[config.mk]
export PLATFORM = asap7
export DESIGN_NAME = conv_pass_sequencer
export DESIGN_NICKNAME = d
export VERILOG_FILES = /design/src/rtl/conv_pass_sequencer.sv
export SDC_FILE = /design/constraint.sdc
export NUM_CORES = 1
export LEC_CHECK = 0
export ABC_AREA = 1
export BUFFER_PORTS_ARGS = -buffer_cell BUFx2_ASAP7_75t_R
export CORE_MARGIN = 2.5
export CORE_UTILIZATION = 51
export CORNER = TC
export DETAILED_ROUTE_END_ITERATION = 8
export HOLD_SLACK_MARGIN = 10.0
export PLACE_DENSITY = 0.88
export SYNTH_ARGS = -nofsm -noshare
export SYNTH_HDL_FRONTEND = slang
export SYNTH_SLANG_ARGS = --single-unit
[constraint.sdc]
# times in ps, capacitances in fF
create_clock -name clk -period 880 [get_ports clk]
set_input_delay 264 -clock clk [delete_from_list [all_inputs] [get_ports clk]]
set_output_delay 264 -clock clk [all_outputs]
set_load 3 [all_outputs]
[src/rtl/conv_pass_sequencer.sv]
// Pass scheduler for the separable Gaussian blur: runs the row engine once or twice,
// swapping image dimensions and SRAM roles between passes, and lends the SRAMs to the host when idle.
package img_sram_pkg;
  typedef struct packed {
    logic        write_en;
    logic        sense_en;
    logic [15:0] addr;
    logic [7:0]  wdata;
  } img_sram_ctrl_t;

  localparam img_sram_ctrl_t SRAM_CTRL_IDLE = '0;
endpackage

module conv_pass_sequencer
  import img_sram_pkg::*;
#(
  parameter int unsigned SETTLE_CYCLES = 2
) (
  input  logic           clk,
  input  logic           rstn,
  input  logic           start,
  input  logic           abort,
  input  logic [7:0]     cfg_nrows,
  input  logic [7:0]     cfg_ncols,
  input  logic [2:0]     cfg_sigma,
  input  logic           cfg_two_pass,
  output logic           busy,
  output logic           done,
  output logic           cfg_err,
  output logic           pass_idx,
  input  logic           host_req,
  input  logic           host_sel_b,
  input  img_sram_ctrl_t host_ctrl,
  output logic           host_gnt,
  output logic           eng_rstn,
  output logic [7:0]     eng_nrows,
  output logic [7:0]     eng_ncols,
  output logic [2:0]     eng_sigma,
  output logic           eng_transpose,
  input  logic           eng_busy,
  input  img_sram_ctrl_t eng_img_ctrl,
  input  img_sram_ctrl_t eng_buf_ctrl,
  output logic [7:0]     eng_dout,
  output img_sram_ctrl_t sram_a_ctrl,
  output img_sram_ctrl_t sram_b_ctrl,
  input  logic [7:0]     sram_a_dout,
  input  logic [7:0]     sram_b_dout
);

  localparam logic [3:0] SETTLE = 4'(SETTLE_CYCLES);

  typedef enum logic [1:0] {
    S_IDLE,
    S_ARM,
    S_RUN,
    S_DONE
  } state_t;

  state_t     r_state;
  logic [3:0] r_settle_cnt;
  logic       r_seen_busy;
  logic       r_pass_idx;
  logic       r_busy;
  logic       r_done;
  logic       r_cfg_err;
  logic       r_eng_rstn;
  logic [7:0] r_nrows;
  logic [7:0] r_ncols;
  logic [2:0] r_sigma;
  logic       r_two_pass;

  logic       w_cfg_ok;
  logic       w_pass_end;
  logic       w_more_passes;
  logic       w_host_gnt;

  // The engine needs at least 6 columns for its 5-tap window plus one output.
  assign w_cfg_ok      = (cfg_ncols >= 8'd6) && (cfg_nrows != 8'd0);
  assign w_pass_end    = r_seen_busy && !eng_busy;
  assign w_more_passes = !r_pass_idx && r_two_pass;

  always_ff @(posedge clk or negedge rstn) begin
    if (!rstn) begin
      r_state      <= S_IDLE;
      r_settle_cnt <= '0;
      r_seen_busy  <= 1'b0;
      r_pass_idx   <= 1'b0;
      r_busy       <= 1'b0;
      r_done       <= 1'b0;
      r_cfg_err    <= 1'b0;
      r_eng_rstn   <= 1'b0;
      r_nrows      <= '0;
      r_ncols      <= '0;
      r_sigma      <= '0;
      r_two_pass   <= 1'b0;
    end else begin
      r_done <= 1'b0;
      case (r_state)
        S_IDLE: begin
          if (start) begin
            if (w_cfg_ok) begin
              r_nrows      <= cfg_nrows;
              r_ncols      <= cfg_ncols;
              r_sigma      <= cfg_sigma;
              r_two_pass   <= cfg_two_pass;
              r_cfg_err    <= 1'b0;
              r_pass_idx   <= 1'b0;
              r_settle_cnt <= SETTLE;
              r_busy       <= 1'b1;
              r_state      <= S_ARM;
            end else begin
              r_cfg_err <= 1'b1;
            end
          end
        end
        S_ARM: begin
          if (abort) begin
            r_eng_rstn <= 1'b0;
            r_busy     <= 1'b0;
            r_state    <= S_IDLE;
          end else begin
            r_settle_cnt <= r_settle_cnt - 4'd1;
            if (r_settle_cnt <= 4'd1) begin
              r_seen_busy <= 1'b0;
              r_eng_rstn  <= 1'b1;
              r_state     <= S_RUN;
            end
          end
        end
        S_RUN: begin
          // A pass only ends after the engine has been seen busy, so a slow start is not a finish.
          if (abort) begin
            r_eng_rstn <= 1'b0;
            r_busy     <= 1'b0;
            r_state    <= S_IDLE;
          end else if (w_pass_end) begin
            r_eng_rstn <= 1'b0;
            if (w_more_passes) begin
              r_pass_idx   <= 1'b1;
              r_settle_cnt <= SETTLE;
              r_state      <= S_ARM;
            end else begin
              r_done  <= 1'b1;
              r_state <= S_DONE;
            end
          end else if (eng_busy) begin
            r_seen_busy <= 1'b1;
          end
        end
        S_DONE: begin
          r_busy  <= 1'b0;
          r_state <= S_IDLE;
        end
        default: begin
          r_eng_rstn <= 1'b0;
          r_busy     <= 1'b0;
          r_state    <= S_IDLE;
        end
      endcase
    end
  end

  assign busy     = r_busy;
  assign done     = r_done;
  assign cfg_err  = r_cfg_err;
  assign pass_idx = r_pass_idx;
  assign eng_rstn = r_eng_rstn;

  // The second pass works on the transposed image, so rows and columns trade places.
  assign eng_nrows     = r_pass_idx ? r_ncols : r_nrows;
  assign eng_ncols     = r_pass_idx ? r_nrows : r_ncols;
  assign eng_sigma     = r_sigma;
  assign eng_transpose = r_pass_idx | r_two_pass;

  // Gating the host path with rstn keeps both SRAMs quiet while reset is asserted.
  always_comb begin
    sram_a_ctrl = SRAM_CTRL_IDLE;
    sram_b_ctrl = SRAM_CTRL_IDLE;
    eng_dout    = '0;
    w_host_gnt  = 1'b0;
    if (r_state == S_IDLE) begin
      if (host_req && rstn) begin
        w_host_gnt = 1'b1;
        if (host_sel_b) begin
          sram_b_ctrl = host_ctrl;
        end else begin
          sram_a_ctrl = host_ctrl;
        end
      end
    end else if (!r_pass_idx) begin
      sram_a_ctrl = eng_img_ctrl;
      sram_b_ctrl = eng_buf_ctrl;
      eng_dout    = sram_a_dout;
    end else begin
      sram_a_ctrl = eng_buf_ctrl;
      sram_b_ctrl = eng_img_ctrl;
      eng_dout    = sram_b_dout;
    end
  end

  assign host_gnt = w_host_gnt;

endmodule

-- Yosys cells after proc, flatten, opt, wreduce, memory -nomap -nowiden
Cells that the tools add are included.
- add/sub/neg operators: 1
- order comparisons: 2
- eq/ne operators: 15
- multiplexer cells: 55
- bitwise logic cells: 1
- reduce and logical (&&, ||, !) cells: 20
- operators by type and width (kind ; count):
    two-way mux 26 bit ; 8
    two-way mux 8 bit ; 4
    two-way mux 1 bit ; 24
    two-way mux 4 bit ; 6
    != test 2 bit (second input constant) ; 9
    two-way mux 2 bit ; 7
    case mux 4 bit (3 select lines) ; 1
    AND reduction 6 bit ; 2
    AND reduction 3 bit ; 3
    >= comparator 8 x 3 -> 1 bit (second input constant) ; 1
    case mux 2 bit (4 select lines) ; 1
    nonzero test 8 bit ; 1
    AND reduction 7 bit ; 1
    != test 3 bit (second input constant) ; 2
    case mux 1 bit (2 select lines) ; 3
    equality test 2 bit (second input constant) ; 2
    less-or-equal comparator 4 x 1 -> 1 bit (second input constant) ; 1
    logical AND 1 bit ; 4
    AND reduction 4 bit ; 1
    nonzero test 2 bit ; 2
    subtractor 4 x 1 -> 4 bit (second input constant) ; 1
    case mux 1 bit (3 select lines) ; 1
    nonzero test 3 bit ; 1
    equality test 2 x 1 -> 1 bit (second input constant) ; 1
    other kinds (6) ; 7
- register bits: 32
- input bits: 121
- output and inout port bits: 86
- word-level logic and storage cells: 106

-- Longest topological paths before layout
Gate-level depths: netlist of the first run.
- word-level depth: 6
- depth in mapped cells: 8
- gate-level depth less buffers: 7

-- Least setup slack after synthesis of the first run
OpenSTA, ideal clock, no wires.
- kind: input to output
- from: in host_sel_b
- to: out sram_a_ctrl[10] (netlist name)
- data arrival time: 387.0 ps
- data required time: 616.0 ps
- setup slack: 229.0 ps
- cell stages on the path: 4
- path buffers: 2
- cells stage by stage: BUFx2 > INVx1 > BUFx2 > AO32x1
- RTL lines (element ; RTL line ; text):
    start: declaration ; 32 ; input logic host_sel_b,
    end: declaration ; 44 ; output img_sram_ctrl_t sram_a_ctrl,

==> results.md, run 1 <==
- **Post-CTS Setup Inserts** 0
- **Worst Setup Start Kind** primary input
- **DRC violations left** 0
- **number of clock sinks** 32
- **Clk Tree Root Cell** BUFx2_ASAP7_75t_R
- **count of antenna diodes in the layout** 0
- **drt initial violations** 186
- **biggest area contributors in the synthesized netlist** DFFASRHQNx1_ASAP7_75t_R 25%, AO21x1_ASAP7_75t_R 13%, AO32x1_ASAP7_75t_R 13%
- **Final TNS setup** 0 ps
- **critical path fanouts, max** 27
- **total count of hold-check failures in the final report** 0
- **sink of the worst hold path** r_seen_busy$_DFFE_PN0P_
- **sequential share of the synthesized area** 25.0%
- **Area growth syn-to-layout** 33.9%
- **post-cts resize count** 0
- **pin count of the biggest net entering global routing** 78
- **buffers added on ports** 206
- **die boundary width** 14.7 um
- **first-pass GRT wire length** 2520 um
- **die height** 14.7 um
- **iteration count of the initial detailed-routing pass** 4
- **critical-path cell with the highest stage delay** INVx1_ASAP7_75t_R
- **worst r2r src** r_state[0]$_DFFE_PN0P_
- **highest clock rate** 1.32 GHz
- **pins over their slew limit** 0
- **total routing resource utilization after global routing** 9.03%
- **number of ports placed on the die boundary** 207
- **sort of element at the end of the critical path** primary output
- **Worst Clk Skew** 4.03 ps
- **gp weighted congestion** 0.565
- **Crit Reg-Reg Endpoint** eng_sigma[2]$_DFFE_PN0P_
- **fill cell instance count of the final layout** 478
- **Post-layout nets** 758
- **share of layout cells above drive strength 1** 46.9%
- **count of mapped cells out of synthesis** 427
- **detailed placement HPWL** 1420 um
- **count of standard-cell rows** 35
- **post-synthesis area per instance** 0.113 um^2
- **Avg Vias per Cell** 7.24
- **number of buffers added to fix hold violations after cts** 0
- **later-pin clock latency in the skew report** 51 ps
- **number of buffers created by CTS** 5
- **Worst path most repeated cell** BUFx2_ASAP7_75t_R
- **proportion of register bits with asynchronous set or reset after synthesis** 100%
- **leading cell types by count after synthesis** 74 x AO21x1_ASAP7_75t_R, 56 x AND2x2_ASAP7_75t_R, 52 x AO32x1_ASAP7_75t_R
- **Antenna Nets Post-Route** 0
- **peak per-stage delay on the critical path** 88 ps
- **class of the most critical hold timing path** reg -> reg
- **least setup slack across all paths after layout** 124 ps
- **logic depth of the worst register-to-register path** 4
- **area share of the leading cell type in the synthesized netlist** 25.0%
- **CP arrival** 492 ps
- **Routed wire per std cell** 2.45 um
- **Final Critical Period** 756 ps
- **standard cell core area** 91.3 um^2
- **hold_ws** 56.0 ps
- **power density cells** 6500 nW/um^2
- **YS warnings** 1
- **TritonCTS clock tree** done
- **final setup violation count** 0
- **cell type with the largest total area after synthesis** DFFASRHQNx1_ASAP7_75t_R
- **RSZ-0062 raised after global routing** false
- **Post-Route Utilization** 71.0%
- **Distinct cells, synth** 26
- **Worst slew margin** 27.1%
- **family with the most delay on the worst path** buffers and inverters
- **outcome** finished, final reports clean
- **grt total ovfl** 0
- **worst slack at placement** 133 ps
- **Required @ worst endpoint** 616 ps
- **CP cell instances** BUFx2 -> INVx1 -> AO32x1 -> BUFx2
- **most common cell in the synthesized netlist** AO21x1_ASAP7_75t_R
- **maximum clock path buffer count** 2
- **flip-flop and latch count after synthesis** 32
- **Buf+Inv Stages, Crit Path** 3
- **Worst Tran Pin Value** 233 ps
- **wire length reported by the detailed router** 1730 um
- **primary flip-flop cell chosen by synthesis mapping** DFFASRHQNx1_ASAP7_75t_R
- **Vias** 5,122
- **depth of the critical timing path with buffers and inverters included** 4
- **hold path depth** 1
- **Initial Util** 53.1%
- **summed instance area of the synthesized netlist** 48.5 um^2
- **clock edge transition at the registers on the reported setup and hold paths** 29 ps
- **vias in the first global route** 4,637
- **Worst R2R Setup Slack** 558 ps
- **Peak supply drop** 0.00269 V
- **kind of critical path** in -> out
- **die footprint** 218 um^2
- **leakage power** 47.1 nW
- **portion of the clock cycle consumed by the worst path in the final layout** 85.9%
- **Min-Delay Startpoint** r_seen_busy$_DFFE_PN0P_
- **maximum level of the CTS H-tree** 2
- **total power** 422 uW
- **number of violations of the max-capacitance limit** 0
[state kept, by name, indices dropped and copies added, names as in the netlist]
name / flops
r_ncols: 8
r_nrows: 8
r_settle_cnt: 4
eng_sigma: 3
r_state: 2
busy: 1
cfg_err: 1
done: 1
eng_rstn: 1
pass_idx: 1
r_seen_busy: 1
r_two_pass: 1
[routing by layer]
metal  vias to the layer above  wire, um  track usage [%]
M7                           -         0                0
M2                        2473       497             17.6
M5                           0       190             5.47
M1                        1899         -                -
M4                         126       329             5.48
M3                         624       716             16.2
M6                           0         0                0
[per-stage QoR]
stage / instances / cell area (um^2)
4_1_cts: 707 / 64.9
5_1_grt: 707 / 64.9
3_3_place_gp: 700 / 64.2
2_1_floorplan: 458 / 49.8
6_report: 707 / 64.9
3_5_place_dp: 700 / 64.2
[area by class of cell]
cell class / count / area (um^2) / area share [%]
tap: 70 / 2.04 / 3.15
inverter: 34 / 1.53 / 2.36
sequential: 32 / 12.1 / 18.7
clock buffer: 7 / 0.714 / 1.10
tie: 32 / 1.40 / 2.16
timing repair buffer: 210 / 15.4 / 23.7
multi-input combinational: 322 / 31.7 / 48.9
[cell usage in the layout (no fill, tap or decap), drive strengths merged]
cell       synthesis  final
OR4                1      1
NAND2             18     18
NAND3              4      4
INV               34     34
AOI22              1      1
OAI21             10     10
XOR2               1      1
AOI21             26     26
OR2                1      1
AND2              56     56
OA21              19     19
AND4               2      2
AO32              52     52
AND3               4      4
TIEHI              1     32
OAI22              1      1
BUF               38    217
AO21              74     74
DFFASRHQN         32     32
NOR2              51     51
AOI211             1      1
[where the power goes]
part	internal (mW)	leakage [nW]	total (mW)	switching [mW]
Clock	0.0134	0.819	0.0274	0.0141
Sequential	0.0690	5.71	0.0890	0.0200
Combinational	0.131	40.5	0.305	0.175
Total	0.213	47.1	0.422	0.209
[cells by family (layout without fill, tap and decap cells)]
| logic type | Yosys count | after routing | share of synthesized area [%] |
|---|---|---|---|
| compound gates | 184 | 184 | 39.5 |
| simple gates | 137 | 137 | 25.6 |
| buf+inv | 72 | 251 | 9.48 |
| flops | 32 | 32 | 25.0 |
| other cells | 1 | 32 | 0.0903 |
| xor+xnor | 1 | 1 | 0.331 |
[worst max path at each step]
stage	startpoint	to	slack, ps
2_1_floorplan	host_sel_b	sram_a_ctrl[10]	229
3_3_place_gp	host_sel_b	sram_a_ctrl[24]	136
5_1_grt	host_sel_b	sram_a_ctrl[24]	120
3_5_place_dp	host_sel_b	sram_a_ctrl[24]	133
6_report	host_sel_b	sram_a_ctrl[24]	124
4_1_cts	host_sel_b	sram_a_ctrl[24]	132
Power figures use the tool's default switching activity.
==> inputs of run 2 (changes only) <==
--- a/config.mk
+++ b/config.mk
@@ -5,14 +5,14 @@
 export SDC_FILE = /design/constraint.sdc
 export NUM_CORES = 1
 export LEC_CHECK = 0
-export ABC_AREA = 1
+export ABC_AREA = 0
 export BUFFER_PORTS_ARGS = -buffer_cell BUFx2_ASAP7_75t_R
 export CORE_MARGIN = 2.5
 export CORE_UTILIZATION = 51
 export CORNER = TC
 export DETAILED_ROUTE_END_ITERATION = 8
 export HOLD_SLACK_MARGIN = 10.0
-export PLACE_DENSITY = 0.88
+export PLACE_DENSITY = 0.89
 export SYNTH_ARGS = -nofsm -noshare
 export SYNTH_HDL_FRONTEND = slang
 export SYNTH_SLANG_ARGS = --single-unit
==> results.md, run 2 <==
- **outcome** finished, final reports clean
- **DRC violations left** 0, unchanged
- **number of violations of the max-capacitance limit** 0, unchanged
- **Antenna Nets Post-Route** 0, unchanged
- **number of ports placed on the die boundary** 207, unchanged
- **biggest area contributors in the synthesized netlist** DFFASRHQNx1_ASAP7_75t_R 26%, AND2x2_ASAP7_75t_R 14%, AO32x1_ASAP7_75t_R 13%
- **switching share of power** 45.9%, -3.6 points
- **Worst slew margin** 37.8%, +11 points
- **YS warnings** 1, unchanged
- **summed instance area of the synthesized netlist** 46.9 um^2, -3.2%
- **Worst Clk Skew** 4.44 ps, +0.407 ps
- **Clk Tree Root Cell** BUFx2_ASAP7_75t_R
- **RSZ-0062 raised after global routing** false
- **leading cell types by count after synthesis** 73 x AND2x2_ASAP7_75t_R, 68 x AO21x1_ASAP7_75t_R, 52 x AO32x1_ASAP7_75t_R
- **Vias** 4,989, -2.6%
- **final setup violation count** 0, unchanged
- **total count of hold-check failures in the final report** 0, unchanged
- **Worst R2R Setup Slack** 546 ps, -11 ps
- **post-synthesis area per instance** 0.116 um^2, +1.8%
- **share of layout cells above drive strength 1** 54.5%, +7.6 points
- **most common cell in the synthesized netlist** AND2x2_ASAP7_75t_R
- **Final Critical Period** 757 ps, +0.324 ps
- **Post-Layout Inst Area** 62.9 um^2, -3.1%
- **count of antenna diodes in the layout** 0, unchanged
- **hold path depth** 1, unchanged
- **count of mapped cells out of synthesis** 406, -4.9%
- **pins over their slew limit** 0, unchanged
- **number of buffers created by CTS** 5, unchanged
- **most common cell after layout, fill and taps aside** BUFx2_ASAP7_75t_R
- **worst slack at placement** 137 ps, +4.11 ps
- **TritonCTS clock tree** done
- **CP arrival** 493 ps, about the same
- **area share of the leading cell type in the synthesized netlist** 25.9%, +0.82 points
- **pin count of the biggest net entering global routing** 79, +1.3%
- **buffers added on ports** 206, unchanged
- **maximum level of the CTS H-tree** 2, unchanged
- **Reg power frac** 23.7%, +2.6 points
- **least setup slack across all paths after layout** 123 ps, -0.324 ps
- **grt total ovfl** 0, unchanged
- **Post-layout nets** 737, -2.8%
- **flip-flop and latch count after synthesis** 32, unchanged
- **Sw Pwr** 165 uW, -21%
- **iteration count of the initial detailed-routing pass** 4, unchanged
- **clock edge transition at the registers on the reported setup and hold paths** 30 ps, about the same
- **die boundary width** 14.6 um, -1.1%
- **maximum clock path buffer count** 2, unchanged
- **sequential share of the synthesized area** 25.9%, +0.82 points
- **proportion of register bits with asynchronous set or reset after synthesis** 100%, unchanged
- **Required @ worst endpoint** 616 ps, about the same
- **footprint of the multi-input gates** 30.0 um^2, -5.3%
- **Worst Setup Start Kind** primary input
- **gp weighted congestion** 0.543, -4.0%
- **Worst Tran Pin Value** 199 ps, -34.5 ps
- **class of the most critical hold timing path** reg -> reg
- **logic depth of the worst register-to-register path** 4, unchanged
- **wire length reported by the detailed router** 1730 um, -0.52%
- **cell type with the largest total area after synthesis** DFFASRHQNx1_ASAP7_75t_R
- **first-pass GRT wire length** 2510 um, -0.56%
- **instance area at placement** 62.1 um^2, -3.2%
- **largest registers in the final layout** r_ncols (8), r_nrows (8), r_settle_cnt (4)
- **clock group share of total power** 7.6%, +1.1 points
- **total power** 359 uW, -15%
- **critical path launch point** host_sel_b
- **number of buffers added to fix hold violations after cts** 0, unchanged
- **Peak supply drop** 0.00157 V, -42%
- **Final TNS setup** 0 ps, unchanged
- **post-cts resize count** 0, unchanged
- **portion of the clock cycle consumed by the worst path in the final layout** 86.0%, about the same
- **detailed placement HPWL** 1410 um, -0.29%
- **leakage power** 46.7 nW, -0.68%
- **design internal power** 194 uW, -8.8%
- **power density cells** 5720 nW/um^2, -12%
- **Avg Vias per Cell** 7.29, +0.68%
- **Crit Reg-Reg Endpoint** r_ncols[7]$_DFFE_PN0P_
- **Distinct cells, synth** 30, +15%
- **worst r2r src** r_state[1]$_DFFE_PN0P_
- **primary flip-flop cell chosen by synthesis mapping** DFFASRHQNx1_ASAP7_75t_R
- **Post-CTS Setup Inserts** 0, unchanged
- **highest clock rate** 1.32 GHz, about the same
- **vias in the first global route** 4,589, -1.0%
- **die height** 14.6 um, -1.1%
- **count of standard-cell rows** 34, -2.9%
- **Initial Util** 53.8%, +0.72 points
- **critical path fanouts, max** 27, unchanged
- **drt initial violations** 147, -21%
- **flip-flop and latch area** 12.1 um^2, unchanged
- **Worst setup endpoint** sram_a_ctrl[25]
- **later-pin clock latency in the skew report** 51 ps, about the same
- **total routing resource utilization after global routing** 9.20%, +0.17 points
- **standard cell core area** 87.2 um^2, -4.5%
- **Combinational Power Share** 68.7%, -3.7 points
- **kind of critical path** in -> out
- **Routed wire per std cell** 2.52 um, +2.8%
- **Area growth syn-to-layout** 34.0%, about the same
- **leading cell types in the layout, fill and taps excluded** 211 x BUFx2_ASAP7_75t_R, 73 x AND2x2_ASAP7_75t_R, 68 x AO21x1_ASAP7_75t_R
- **fill cell instance count of the final layout** 494, +3.3%
- **number of clock sinks** 32, unchanged
- **sort of element at the end of the critical path** primary output
- **die footprint** 213 um^2, -2.1%
run 2: changes by cell type after synthesis, moves of 4 or more:
cell                 before  now
AND3x1_ASAP7_75t_R        3    9
AO21x2_ASAP7_75t_R        0   15
AO21x1_ASAP7_75t_R       74   68
NAND3x1_ASAP7_75t_R       4    0
AND2x2_ASAP7_75t_R       56   73
AOI21x1_ASAP7_75t_R      26    2
OR4x1_ASAP7_75t_R         1    6
OAI21x1_ASAP7_75t_R      10    1
NOR2x1_ASAP7_75t_R       51   24
INVx1_ASAP7_75t_R        32   26
BUFx3_ASAP7_75t_R         6    2
run 2: power groups by stage:
stage	registers [mW]	clock network [mW]	logic, mW
after global routing	0.0863	0.0288	0.257
after CTS	0.0850	0.0275	0.248
after floorplan	0.0809	0	0.185
final	0.0850	0.0275	0.247
after global placement	0.0854	0	0.244
after detailed placement	0.0862	0	0.247
run 2: worst min path at each step:
stage                                 from                           to
5_1_grt        r_settle_cnt[1]$_DFFE_PN0P_  r_settle_cnt[1]$_DFFE_PN0P_
2_1_floorplan  r_settle_cnt[1]$_DFFE_PN0P_  r_settle_cnt[1]$_DFFE_PN0P_
3_3_place_gp       r_seen_busy$_DFFE_PN0P_      r_seen_busy$_DFFE_PN0P_
4_1_cts        r_settle_cnt[1]$_DFFE_PN0P_  r_settle_cnt[1]$_DFFE_PN0P_
3_5_place_dp   r_settle_cnt[1]$_DFFE_PN0P_  r_settle_cnt[1]$_DFFE_PN0P_
6_report           r_seen_busy$_DFFE_PN0P_      r_seen_busy$_DFFE_PN0P_
run 2: metrics by stage:
| stage | hold WS (ps) | util (%) | std cells |
|---|---|---|---|
| 5_1_grt | 69.5 | 72.0 | 684 |
| 2_1_floorplan | 63.1 | - | 437 |
| 4_1_cts | 66.9 | 72.0 | 684 |
| 3_3_place_gp | 65.6 | 71.2 | 677 |
| 3_5_place_dp | 67.8 | 71.2 | 677 |
| 6_report | 66.7 | 72.0 | 684 |
run 2: final cells by class:
class / instances / share of cell area (%)
Tie cell: 32 / 2.23
Clock buffer: 7 / 1.14
Timing Repair Buffer: 211 / 24.6
Inverter: 26 / 1.83
Tap cell: 68 / 3.15
Multi-Input combinational cell: 308 / 47.8
Sequential cell: 32 / 19.3
run 2: cell families after synthesis:
| group | after synthesis | synth area share (%) |
|---|---|---|
| other cells | 1 | 0.0932 |
| simple gates | 137 | 25.9 |
| compound gates | 170 | 37.8 |
| buf+inv | 65 | 10.1 |
| flops | 32 | 25.9 |
| fa+ha+maj | 1 | 0.280 |
run 2: routing by layer:
metal  up-vias  track usage (%)  routed length (um)
M3         506             16.9                 727
M6           0                0                   0
M2        2508             17.0                 512
M4         122             6.25                 308
M1        1853                -                   -
M7           -                0                   0
M5           0             5.32                 175
run 2: worst max-delay path, stage by stage:
cell                delay [ps]
BUFx2_ASAP7_75t_R           43
INVx1_ASAP7_75t_R           96
AO32x1_ASAP7_75t_R          49
BUFx2_ASAP7_75t_R           26
==> inputs of run 3 (changes only) <==
--- a/config.mk
+++ b/config.mk
@@ -5,14 +5,14 @@
 export SDC_FILE = /design/constraint.sdc
 export NUM_CORES = 1
 export LEC_CHECK = 0
-export ABC_AREA = 0
+export ABC_AREA = 1
 export BUFFER_PORTS_ARGS = -buffer_cell BUFx2_ASAP7_75t_R
 export CORE_MARGIN = 2.5
-export CORE_UTILIZATION = 51
+export CORE_UTILIZATION = 47
 export CORNER = TC
 export DETAILED_ROUTE_END_ITERATION = 8
 export HOLD_SLACK_MARGIN = 10.0
-export PLACE_DENSITY = 0.89
+export PLACE_DENSITY = 0.83
 export SYNTH_ARGS = -nofsm -noshare
 export SYNTH_HDL_FRONTEND = slang
 export SYNTH_SLANG_ARGS = --single-unit
==> constraint.sdc (replaced) <==
# times in ps, capacitances in fF
create_clock -name clk -period 730 [get_ports clk]
set_input_delay 219 -clock clk [delete_from_list [all_inputs] [get_ports clk]]
set_output_delay 219 -clock clk [all_outputs]
set_load 3 [all_outputs]
==> results.md, run 3 (synthesis results as in run 1) <==
- **die footprint** 230 um^2, +7.9%
- **power density cells** 7900 nW/um^2, +38%
- **total power** 515 uW, +43%
- **Cells after DPL** 702, +3.7%
- **Routed wire per std cell** 2.41 um, -4.4%
- **count of standard-cell rows** 36, +5.9%
- **most common cell after layout, fill and taps aside** BUFx2_ASAP7_75t_R
- **TritonCTS clock tree** done
- **die boundary width** 15.2 um, +3.9%
- **Peak supply drop** 0.00260 V, +66%
- **number of buffers created by CTS** 5, unchanged
- **total count of hold-check failures in the final report** 0, unchanged
- **Post-layout nets** 758, +2.8%
- **pins over their slew limit** 0, unchanged
- **post-cts resize count** 0, unchanged
- **peak per-stage delay on the critical path** 91 ps, -4 ps
- **first-pass GRT wire length** 2500 um, about the same
- **RSZ-0062 raised after global routing** false
- **number of violations of the max-capacitance limit** 0, unchanged
- **gp weighted congestion** 0.562, +3.6%
- **kind of critical path** in -> out
- **Worst Tran Pin Value** 235 ps, +35.7 ps
- **CP cell instances** BUFx2 -> INVx1 -> AO32x1 -> BUFx2
- **number of ports placed on the die boundary** 207, unchanged
- **footprint of the multi-input gates** 31.7 um^2, +5.6%
- **count of antenna diodes in the layout** 0, unchanged
- **Final Non-Filler Cells** 710, +3.8%
- **highest clock rate** 1.49 GHz
- **Worst R2R Setup Slack** 355 ps, -191 ps
- **buffers added on ports** 206, unchanged
- **Final TNS setup** 0 ps, unchanged
- **DRC violations left** 0, unchanged
- **largest registers in the final layout** r_ncols (8), r_nrows (8), r_settle_cnt (4)
- **iteration count of the initial detailed-routing pass** 4, unchanged
- **Worst Setup Start Kind** primary input
- **critical path fanouts, max** 27, unchanged
- **flip-flop and latch area** 12.1 um^2, unchanged
- **number of buffers added to fix hold violations after cts** 0, unchanged
- **least setup slack across all paths after layout** 60.6 ps, -62.7 ps
- **Initial Util** 49.4%, -4.4 points
- **leading cell types in the layout, fill and taps excluded** 211 x BUFx2_ASAP7_75t_R, 74 x AO21x1_ASAP7_75t_R, 56 x AND2x2_ASAP7_75t_R
- **leakage power** 47.4 nW, +1.5%
- **Min-Delay Startpoint** r_seen_busy$_DFFE_PN0P_
- **Post-CTS Setup Inserts** 0, unchanged
- **sort of element at the end of the critical path** primary output
- **Worst slew margin** 26.7%, -11 points
- **wire length reported by the detailed router** 1710 um, -0.81%
- **standard cell core area** 98.2 um^2, +13%
- **critical-path cell with the highest stage delay** INVx1_ASAP7_75t_R
- **later-pin clock latency in the skew report** 51 ps, about the same
- **Vias** 5,144, +3.1%
- **number of clock sinks** 32, unchanged
- **logic depth of the worst register-to-register path** 8, +4
- **share of layout cells above drive strength 1** 47.0%, -7.5 points
- **detailed placement HPWL** 1410 um, -0.21%
- **die height** 15.2 um, +3.9%
- **grt total ovfl** 0, unchanged
- **class of the most critical hold timing path** reg -> reg
- **maximum clock path buffer count** 2, unchanged
- **pin count of the biggest net entering global routing** 78, -1.3%
- **portion of the clock cycle consumed by the worst path in the final layout** 91.7%
- **hold_ws** 55.4 ps, -11.2 ps
- **sink of the worst hold path** r_seen_busy$_DFFE_PN0P_
- **Worst path most repeated cell** BUFx2_ASAP7_75t_R
- **Required @ worst endpoint** 511 ps, -105 ps
- **worst r2r src** pass_idx$_DFFE_PN0P_
- **vias in the first global route** 4,582, -0.15%
- **Avg Vias per Cell** 7.25, -0.67%
- **fill cell instance count of the final layout** 551, +12%
- **Final Critical Period** 669 ps
- **CP arrival** 450 ps, -42 ps
- **Area growth syn-to-layout** 34.5%
- **final setup violation count** 0, unchanged
- **Crit Reg-Reg Endpoint** r_settle_cnt[3]$_DFFE_PN0P_
- **hold path depth** 1, unchanged
- **Antenna Nets Post-Route** 0, unchanged
- **clock edge transition at the registers on the reported setup and hold paths** 29 ps, about the same
- **maximum level of the CTS H-tree** 2, unchanged
- **Clk Tree Root Cell** BUFx2_ASAP7_75t_R
- **worst slack at placement** 72.5 ps, -64.3 ps
- **total routing resource utilization after global routing** 8.42%, -0.77 points
- **outcome** finished, final reports clean
- **drt initial violations** 219, +49%
- **Worst Clk Skew** 4.68 ps, +0.247 ps
## run 3: cell types whose count changed in the layout (fill, tap and decap cells not counted), sizes merged, moves of 8 or more
cell,previous run,this run
AND2,73,56
AO21,83,74
AOI21,2,26
INV,26,34
NOR2,24,51
OAI21,1,10
## run 3: stage by stage
stage | util (%) | instance area (um^2)
2_1_floorplan | - | 49.8
3_3_place_gp | 65.4 | 64.2
3_5_place_dp | 65.4 | 64.2
4_1_cts | 66.4 | 65.2
5_1_grt | 66.4 | 65.2
6_report | 66.4 | 65.2
## run 3: worst max path at each step
stage / start / endpoint / slack (ps)
final: host_sel_b / sram_a_ctrl[24] / 61
after global placement: host_sel_b / sram_a_ctrl[24] / 76
after detailed placement: host_sel_b / sram_a_ctrl[24] / 73
after CTS: host_sel_b / sram_a_ctrl[24] / 72
after floorplan: host_sel_b / sram_a_ctrl[10] / 169
after global routing: host_sel_b / sram_a_ctrl[24] / 55
## run 3: layout make-up
cell class                 count  share of cell area, %
clock buffer                   8                   1.45
inverter                      34                   2.35
multi-input combinational    322                   48.6
sequential                    32                   18.6
tap                           72                   3.22
tie                           32                   2.15
timing repair buffer         210                   23.6
## run 3: layer usage
layer	wire [um]	track usage [%]	part of all wire [%]
M6	0	0	0
M5	141	3.94	8.2
M7	0	0	0
M4	308	6.06	18
M3	715	15.0	42
M2	545	16.7	32
## run 3: critical path: cells and delay by family
kind / cells / cell delay (ps)
buf+inv: 3 / 163
compound gates: 1 / 56
## run 3: power breakdown
part,internal (mW),switching [mW]
logic,0.157,0.209
clock network,0.0229,0.0179
registers,0.0832,0.0244
total,0.263,0.252
